File: src/rtl/fft_pkg.sv
// Shared definitions for the FFT read-out path: FSM state encodings,
// default widths and the bit-reversal helper.
package fft_pkg;

    localparam int DEF_BITNESS = 16;
    localparam int DEF_ADDR_W  = 8;
    localparam int MAX_ADDR_W  = 16;
    localparam int IDX_W       = $clog2(MAX_ADDR_W);

    typedef enum logic [1:0] {
        ST_IDLE  = 2'd0,
        ST_READ  = 2'd1,
        ST_DRAIN = 2'd2
    } state_t;

    // Reverses the low w bits of v; bits at and above w come back as zero.
    function automatic logic [MAX_ADDR_W-1:0] bitrev(input logic [MAX_ADDR_W-1:0] v,
                                                     input int w);
        logic [MAX_ADDR_W-1:0] r;
        r = '0;
        for (int i = 0; i < MAX_ADDR_W; i++) begin
            if (i < w) begin
                r[IDX_W'(i)] = v[IDX_W'(w - 1 - i)];
            end
        end
        return r;
    endfunction

endpackage

File: src/rtl/fft_out_fifo2.sv
// Two-entry FIFO between the memory read port and the output handshake.
// Head entry is presented combinationally from registers, so it holds steady while stalled.
module fft_out_fifo2
    import fft_pkg::*;
#(
    parameter int W = 2 * DEF_BITNESS + 1
) (
    input  logic         clk,
    input  logic         srst,
    input  logic         i_wr,
    input  logic [W-1:0] i_din,
    input  logic         i_rd,
    output logic [W-1:0] o_dout,
    output logic         o_valid,
    output logic [1:0]   o_count
);

    logic [W-1:0] r_mem [2];
    logic         r_wptr;
    logic         r_rptr;
    logic [1:0]   r_count;
    logic         w_wr_ok;
    logic         w_rd_ok;

    assign w_rd_ok = i_rd && (r_count != 2'd0);
    // A write into a full FIFO is only legal when the head leaves in the same cycle.
    assign w_wr_ok = i_wr && ((r_count != 2'd2) || w_rd_ok);

    always_ff @(posedge clk) begin
        if (srst) begin
            r_wptr  <= 1'b0;
            r_rptr  <= 1'b0;
            r_count <= 2'd0;
            for (int i = 0; i < 2; i++) begin
                r_mem[i] <= '0;
            end
        end else begin
            if (w_wr_ok) begin
                r_mem[r_wptr] <= i_din;
                r_wptr        <= ~r_wptr;
            end
            if (w_rd_ok) begin
                r_rptr <= ~r_rptr;
            end
            r_count <= r_count + 2'(w_wr_ok) - 2'(w_rd_ok);
        end
    end

    assign o_dout  = r_mem[r_rptr];
    assign o_valid = (r_count != 2'd0);
    assign o_count = r_count;

endmodule

File: src/rtl/fft_out_reader.sv
// Streams an FFT frame out of working memory over valid/ready.
// Define FFT_OUT_BITREV_EN to read in bit-reversed address order; otherwise memory order.
module fft_out_reader
    import fft_pkg::*;
#(
    parameter int BITNESS = DEF_BITNESS,
    parameter int ADDR_W  = DEF_ADDR_W
) (
    input  logic                 CLK,
    input  logic                 RST,
    input  logic                 i_START,
    output logic                 o_BUSY,
    output logic                 o_RD_EN,
    output logic [ADDR_W-1:0]    o_RD_ADDR,
    input  logic [2*BITNESS-1:0] i_RD_DATA,
    output logic [2*BITNESS-1:0] o_DATA,
    output logic                 o_VALID,
    input  logic                 i_READY,
    output logic                 o_LAST,
    output logic                 o_DONE
);

    localparam int DW = 2 * BITNESS + 1;

    state_t            r_state;
    logic [ADDR_W-1:0] r_cnt;
    logic              r_pend;
    logic              r_pend_last;
    logic              r_busy;
    logic              r_done;

    logic [1:0]        w_count;
    logic [2:0]        w_room;
    logic              w_valid;
    logic              w_pop;
    logic              w_issue;
    logic              w_last_rd;
    logic [DW-1:0]     w_head;

    assign w_pop     = w_valid & i_READY;
    assign w_last_rd = (r_cnt == '1);

    // Entries that will still be held after this edge; the pop this cycle frees a slot,
    // which is what lets one read per cycle sustain with only two entries.
    assign w_room  = ({1'b0, w_count} + 3'(r_pend)) - 3'(w_pop);
    assign w_issue = (r_state == ST_READ) && (w_room < 3'd2);

    always_ff @(posedge CLK) begin
        if (RST) begin
            r_state     <= ST_IDLE;
            r_cnt       <= '0;
            r_pend      <= 1'b0;
            r_pend_last <= 1'b0;
            r_busy      <= 1'b0;
            r_done      <= 1'b0;
        end else begin
            r_done      <= 1'b0;
            r_pend      <= w_issue;
            r_pend_last <= w_issue & w_last_rd;
            if (w_issue) begin
                r_cnt <= r_cnt + 1'b1;
            end
            case (r_state)
                ST_IDLE: begin
                    if (i_START) begin
                        r_state <= ST_READ;
                        r_cnt   <= '0;
                        r_busy  <= 1'b1;
                    end
                end
                ST_READ: begin
                    if (w_issue && w_last_rd) begin
                        r_state <= ST_DRAIN;
                    end
                end
                ST_DRAIN: begin
                    if (w_pop && w_head[DW-1]) begin
                        r_state <= ST_IDLE;
                        r_busy  <= 1'b0;
                        r_done  <= 1'b1;
                    end
                end
                default: begin
                    r_state <= ST_IDLE;
                end
            endcase
        end
    end

`ifdef FFT_OUT_BITREV_EN
    assign o_RD_ADDR = ADDR_W'(bitrev(MAX_ADDR_W'(r_cnt), ADDR_W));
`else
    assign o_RD_ADDR = r_cnt;
`endif

    fft_out_fifo2 #(
        .W(DW)
    ) u_fifo (
        .clk     (CLK),
        .srst    (RST),
        .i_wr    (r_pend),
        .i_din   ({r_pend_last, i_RD_DATA}),
        .i_rd    (w_pop),
        .o_dout  (w_head),
        .o_valid (w_valid),
        .o_count (w_count)
    );

    assign o_RD_EN = w_issue;
    assign o_BUSY  = r_busy;
    assign o_DONE  = r_done;
    assign o_VALID = w_valid;
    assign o_DATA  = w_head[DW-2:0];
    assign o_LAST  = w_valid & w_head[DW-1];

endmodule

File: config.mk
export PLATFORM = asap7
export DESIGN_NAME = fft_out_reader
export DESIGN_NICKNAME = d
export VERILOG_FILES = /design/src/rtl/fft_pkg.sv /design/src/rtl/fft_out_fifo2.sv /design/src/rtl/fft_out_reader.sv
export SDC_FILE = /design/constraint.sdc
export NUM_CORES = 1
export LEC_CHECK = 0
export BUFFER_PORTS_ARGS = -buffer_cell BUFx4_ASAP7_75t_R
export CAP_MARGIN = 20
export CORE_AREA = 1.2 1.2 12.8 13
export CORNER = BC
export DETAILED_ROUTE_END_ITERATION = 10
export DIE_AREA = 0 0 14 14.2
export PLACE_DENSITY = 0.72
export SYNTH_ARGS = -nofsm -noshare
export SYNTH_HDL_FRONTEND = slang
export SYNTH_SLANG_ARGS = --single-unit
export TNS_END_PERCENT = 10
File: constraint.sdc
# times in ps, capacitances in fF
create_clock -name CLK -period 190 [get_ports CLK]
set_input_delay 38 -clock CLK [delete_from_list [all_inputs] [get_ports CLK]]
set_output_delay 38 -clock CLK [all_outputs]
set_load 10 [all_outputs]
# --- Word level (Yosys, flattened, before mapping) ---
# Memories as Yosys holds them, arrays and structs flattened. A register that Yosys moved wholly into a read port is not among the register bits.
# Cells that the tools add are included.
word_totals:
  register_bits: 18
  mem_bits_rw: 66
  input_bits: 36
  output_inout_bits: 45
  wordCells: 63
  mem_count: 1
memory_table:
  columns: ["name", "depth", "width", "rd", "rd_ports_with_merged_regs", "write_ports", "line", "source"]
  rows:
  - ["u_fifo.r_mem", 2, 33, 1, 1, 2, "fft_out_fifo2.sv:18", "logic [W-1:0] r_mem [2];"]
op_classes:
  addsub: 5
  magnitude_cmp: 1
  n_eq_ne: 7
  n_mux: 21
  bitwise_logic: 6
  reduce_logical: 13
ops:
  columns: ["operator", "n"]
  rows:
  - ["$mux W33", 1]
  - ["$reduce_or A33 Y1", 1]
  - ["$mux W8", 3]
  - ["$mux W1", 12]
  - ["$add A8 B1 Y8 const B", 1]
  - ["$eq A8 B8 Y1 const B", 1]
  - ["$mux W2", 3]
  - ["$ne A2 B2 Y1 const B", 3]
  - ["$pmux W2 S3", 1]
  - ["$reduce_and A3 Y1", 2]
  - ["$logic_and A1 B1 Y1", 5]
  - ["$reduce_bool A2 Y1", 2]
  - ["$add A2 B1 Y3", 1]
  - ["$and A1 B1 Y1", 3]
  - ["$lt A3 B2 Y1 const B", 1]
  - ["$not A1 Y1", 3]
  - ["$sub A3 B1 Y3", 1]
  - ["$add A2 B1 Y2", 1]
  - ["$eq A2 B1 Y1 const B", 1]
  - ["$eq A2 B2 Y1 const B", 1]
  - ["$logic_not A2 Y1", 1]
  - ["$ne A2 B1 Y1 const B", 1]
  - ["$pmux W1 S2", 1]
  - ["$reduce_or A2 Y1", 1]
  - ["other kinds (2)", 2]

# --- Depth between registers and ports, before layout ---
depth:
  depth_word: 10
  ltp_mapped: 6
  mapped_depth_nobuf: 4

# --- Cells and area by module ---
# Synthesis repeated with hierarchy kept, for this count alone.
unflattened:
  cells_unflattened: 474
  hier_area_um2: 59.647
modules_own_cells:
  columns: ["mod", "instances", "cells_per_inst", "area_each_um2", "seq_area_each_um2"]
  rows:
  - ["fft_out_fifo2", 1, 392, 49.528, 20.704]
  - ["fft_out_reader", 1, 82, 10.119, 4.082]

# --- Least setup slack after synthesis ---
# OpenSTA, ideal clock, no wires.
synth_timing:
  kind: "register -> register"
  startpoint: "register u_fifo.r_count[0], in the netlist u_fifo.o_count[0]"
  endpoint: "register r_done, in the netlist o_DONE"
  setup_time_ps: 14.8
  t_arrival_ps: 185.0
  required_ps: 175.2
  path_slack_ps: -9.8
  stages_incl_launch_ff: 6
  n_path_buf: 2
  synth_period_minus_slack_ps: 199.8
  path_cell_list: "DFFHQNx1 BUFx4f NAND2x1 OA211x2 BUFx2 AND5x1"
synth_between:
  elab_chain_cells: 4
synth_rtl:
  columns: ["item", "line", "source"]
  rows:
  - ["start, declared", "fft_out_fifo2.sv:21", "logic [1:0] r_count;"]
  - ["start signal, assigned", "fft_out_fifo2.sv:45", "r_count <= r_count + 2'(w_wr_ok) - 2'(w_rd_ok);"]
  - ["$reduce_bool A2 Y1", "fft_out_fifo2.sv:50", "assign o_valid = (r_count != 2'd0);"]
  - ["named net o_VALID", "fft_out_reader.sv:17", "output logic o_VALID,"]
  - ["$and A1 B1 Y1", "fft_out_reader.sv:40", "assign w_pop = w_valid & i_READY;"]
  - ["$logic_and A1 B1 Y1", "fft_out_reader.sv:77", "if (w_pop && w_head[DW-1]) begin"]
  - ["$mux W1", "fft_out_reader.sv:77", null]
  - ["end signal, assigned", "fft_out_reader.sv:55", "r_done <= 1'b0;"]
  - ["end signal, assigned", "fft_out_reader.sv:57", "r_done <= 1'b0;"]
  - ["end signal, assigned", "fft_out_reader.sv:80", "r_done <= 1'b1;"]
  - ["end, declared", "fft_out_reader.sv:30", "logic r_done;"]
# The timed path passes the listed nets, and every way through them passes these cells.
# A chain may end at the register's enable or synchronous reset.

==> out/metrics.yaml <==
synth:
  yosysMostFrequentCell: "INVx1"
  yosys-top-cells-area: "DFFHQNx1 (42%), OA21x2 (12%), AO22x1 (7.4%)"
  synth_nets: 510
  synth-seq-cells: 85
  yosys-top-cells-count: "INVx1 (87), DFFHQNx1 (85), OA21x2 (69), NOR2x1 (42), NAND2x1 (36)"
  synth.top_cell.area_share_pct: 42.1
  yosysSeqAreaShare_pct: 42.1
  asyncSetResetFlopFracSynth_pct: 0
  synth-compound-area-share_pct: 24.9
  synth-simple-area-share_pct: 21.6
  synthXorXnorAreaFrac_pct: 0.273
  postSynthCellCount: 474
  synth_largest_area_cell: "DFFHQNx1"
  synth_fa_ha_area_share_pct: 0
  yosysWarnings: 1
  synth_comb_area_leader: "compound AO/OA/AOI/OAI gates"
  synth.distinct_cells: 27
  syn_area_um2: 58.8
  syn_avg_cell_area_um2: 0.124
  ys.flop_type: "DFFHQNx1"
critical_path:
  crit_required_ps: 152
  r2r-start: "u_fifo.o_count[0]$_SDFF_PP0_"
  cp_common_cell: "BUFx6f"
  r2r-end: "u_fifo.r_mem[0][3]$_SDFFCE_PN0P_"
  crit_buf_inv: 3
  startpoint_type: "register"
  endpoint: "o_LAST"
  ff2ff_setup_slack_ps: 5
  critical_path.slowest_cell: "DFFHQNx2"
  cp_cell_sequence: "BUFx6f > BUFx6f > NAND2x1 > OA211x2 > BUFx6f"
  worst_setup_path_end_kind: "primary output"
  arrival_ps: 182
  crit_fanout: 6
  crit_family: "buffers and inverters"
  slowest_delay_ps: 45
  path_class: "reg -> out"
  crit_cells: 5
  reg2reg_depth: 6
drt:
  drt_iter0_markers: 88
  ant_nets: 0
  num_vias: 4288
  drc: 0
  first_pass_iters: 5
  vias_per_cell: 6.53
  finalWirelength_mm: 1.19
  post_drt_wl_per_cell_um: 1.80
sta:
  fmax_mhz: 4550
  period_share_pct: 116
  hold_violations: 0
  rsz0062_at_grt: "yes"
  finalSetupViolations: 35
  min_period_ps: 220
  fin_ws_ps: -30.0
  final_max_slew_viol_count: 0
  clock_skew_ps: 2.62
  slew_headroom_pct: 77.7
  setup_tns_ps: -851
  worstMarginPinSlew_ps: 71.4
die:
  die_y_um: 14.2
  initial_core_util_pct: 43.9
  row_count: 43
  ioPinCount: 81
  core_area_um2: 134
  die_area_um2: 199
  die_w_um: 14
clock_tree:
  cts.sinks: 85
  clockBufferDepth: 2
  cts_htree_levels: 3
  cts_tree: "built"
  clkSlewWorstSetupHoldPaths_ps: 19
  cts_buffers: 9
  clock-root-buffer: "BUFx4"
  insertion_delay_ps: 47
placed_design:
  dpl_cell_area_um2: 69.8
  io_buffers: 80
  hpwlAfterDp_um: 815
  gp_congestion: 0.525
power_and_ir_drop:
  powerDensity_nw_per_um2: 20400
  peakVddDrop_v: 0.00735
  p_leak_nw: 52.8
global_route:
  gr-max-usage-layer: "M2"
  grt.total_usage_pct: 7.52
  use_m3_pct: 15.1
  grt_pass1_vias: 4123
  grt_use_m2_pct: 16.3
  grt_remaining_overflow: 0
  m4_usage_pct: 2.60
  grt_max_degree: 35
  grt_pass1_wl_mm: 1.93
outcome:
  status: "complete, but fails checks"
  violations: "setup timing"
finish:
  nNetsFinal: 603
  num_antenna_cells: 0
  fin_area_um2: 74.7
  area_growth_pct: 27.0
  layout-drive-gt1-share_pct: 39.4
worst_hold_path:
  hold_class: "in -> reg"
run:
  timing.max_cap.violations: 0
-- layout make-up --
class	instances	area [µm²]
Sequential cell	85	24.8
Fill cell	721	59.5
Timing Repair Buffer	118	14.0
Tap cell	86	2.51
Clock buffer	13	1.78
Inverter	87	3.81
Clock inverter	2	0.146
Multi-Input combinational cell	266	27.7
-- where the power goes --
group	total, mW	switching, mW	leakage, nW	internal, mW
clock	0.475	0.231	1.60	0.243
combinational	0.333	0.183	37.1	0.150
sequential	0.718	0.0151	14.1	0.703
-- per-stage QoR --
| step | power (mW) | utilization (%) | hold WS (ps) | worst slack [ps] | cells |
|---|---|---|---|---|---|
| after CTS | 1.53 | 55.6 | 5.43 | -30.9 | 657 |
| after global placement | 1.05 | 52.0 | 42.2 | 14.1 | 633 |
| final | 1.53 | 55.7 | 6.45 | -30.0 | 657 |
| after global routing | 1.56 | 55.7 | 2.38 | -36.3 | 657 |
| after floorplan | 0.956 | - | 39.8 | 9.74 | 474 |
| after detailed placement | 1.05 | 52.0 | 42.8 | 11.8 | 633 |
-- cell families (layout without fill, tap and decap cells) --
kind of cell / count (synthesis) / after routing
and+or+nand+nor: 135 / 135
AOI/OAI and AO/OA: 130 / 130
buffers and inverters: 123 / 220
DFF: 85 / 85
xor gates and xnor gates: 1 / 1
-- worst register-to-register path, stage delays in order, from the launching register on --
cell	delay (ps)
DFFHQNx2	49
BUFx6f	16
BUFx3	14
AO31x2	24
NOR3x1	18
BUFx3	25
AO22x1	39
-- state kept, by name, summed over array words and instances (netlist names), 2 cells and up, named ones only --
register / count
u_fifo.o_count: 2
r_state: 2
o_RD_ADDR: 8
u_fifo.r_mem: 66
-- worst min-delay path by stage --
| stage | start | endpoint | slack [ps] | cells past startpoint |
|---|---|---|---|---|
| finish | i_RD_DATA[24] | u_fifo.r_mem[0][24]$_SDFFCE_PN0P_ | 6 | 2 |
| floorplan | o_RD_ADDR[4]$_SDFF_PP0_ | o_RD_ADDR[4]$_SDFF_PP0_ | 40 | 1 |
| CTS | i_RD_DATA[31] | u_fifo.r_mem[0][31]$_SDFFCE_PN0P_ | 5 | 2 |
| detailed placement | o_RD_ADDR[4]$_SDFF_PP0_ | o_RD_ADDR[4]$_SDFF_PP0_ | 43 | 1 |
| global placement | o_RD_ADDR[4]$_SDFF_PP0_ | o_RD_ADDR[4]$_SDFF_PP0_ | 42 | 1 |
| global route | i_RD_DATA[6] | u_fifo.r_mem[0][6]$_SDFFCE_PN0P_ | 2 | 2 |
-- layout by cell type, fill, tap and decap left out, drive strengths merged --
cell type / instances
OR3: 6
OA211: 8
AND3: 6
AOI21: 4
XNOR2: 1
OR4: 36
INV: 89
AND2: 1
NOR3: 2
AO22: 33
NOR2: 42
AO21: 7
OR5: 4
NAND2: 36
OR2: 1
BUF: 131
DFFHQN: 85
OA21: 69
AO31: 1
OAI21: 7
AOI221: 1
AND5: 1
-- routing by layer --
metal,vias to the layer above,routed length (µm)
M1,1762,-
M2,2259,463
M3,209,555
M4,58,116
M5,0,50
M6,0,0
M7,-,0
-- what timing repair did --
item                                    4_1_cts  5_1_grt
pin swaps                                     1        1
hold buffers                                  0        0
setup buffers                                 6        0
cloned                                        3        0
resized for setup                            81        2
endpoints found under the setup margin       35       35
Note: power is estimated with default switching activity, not from simulation.
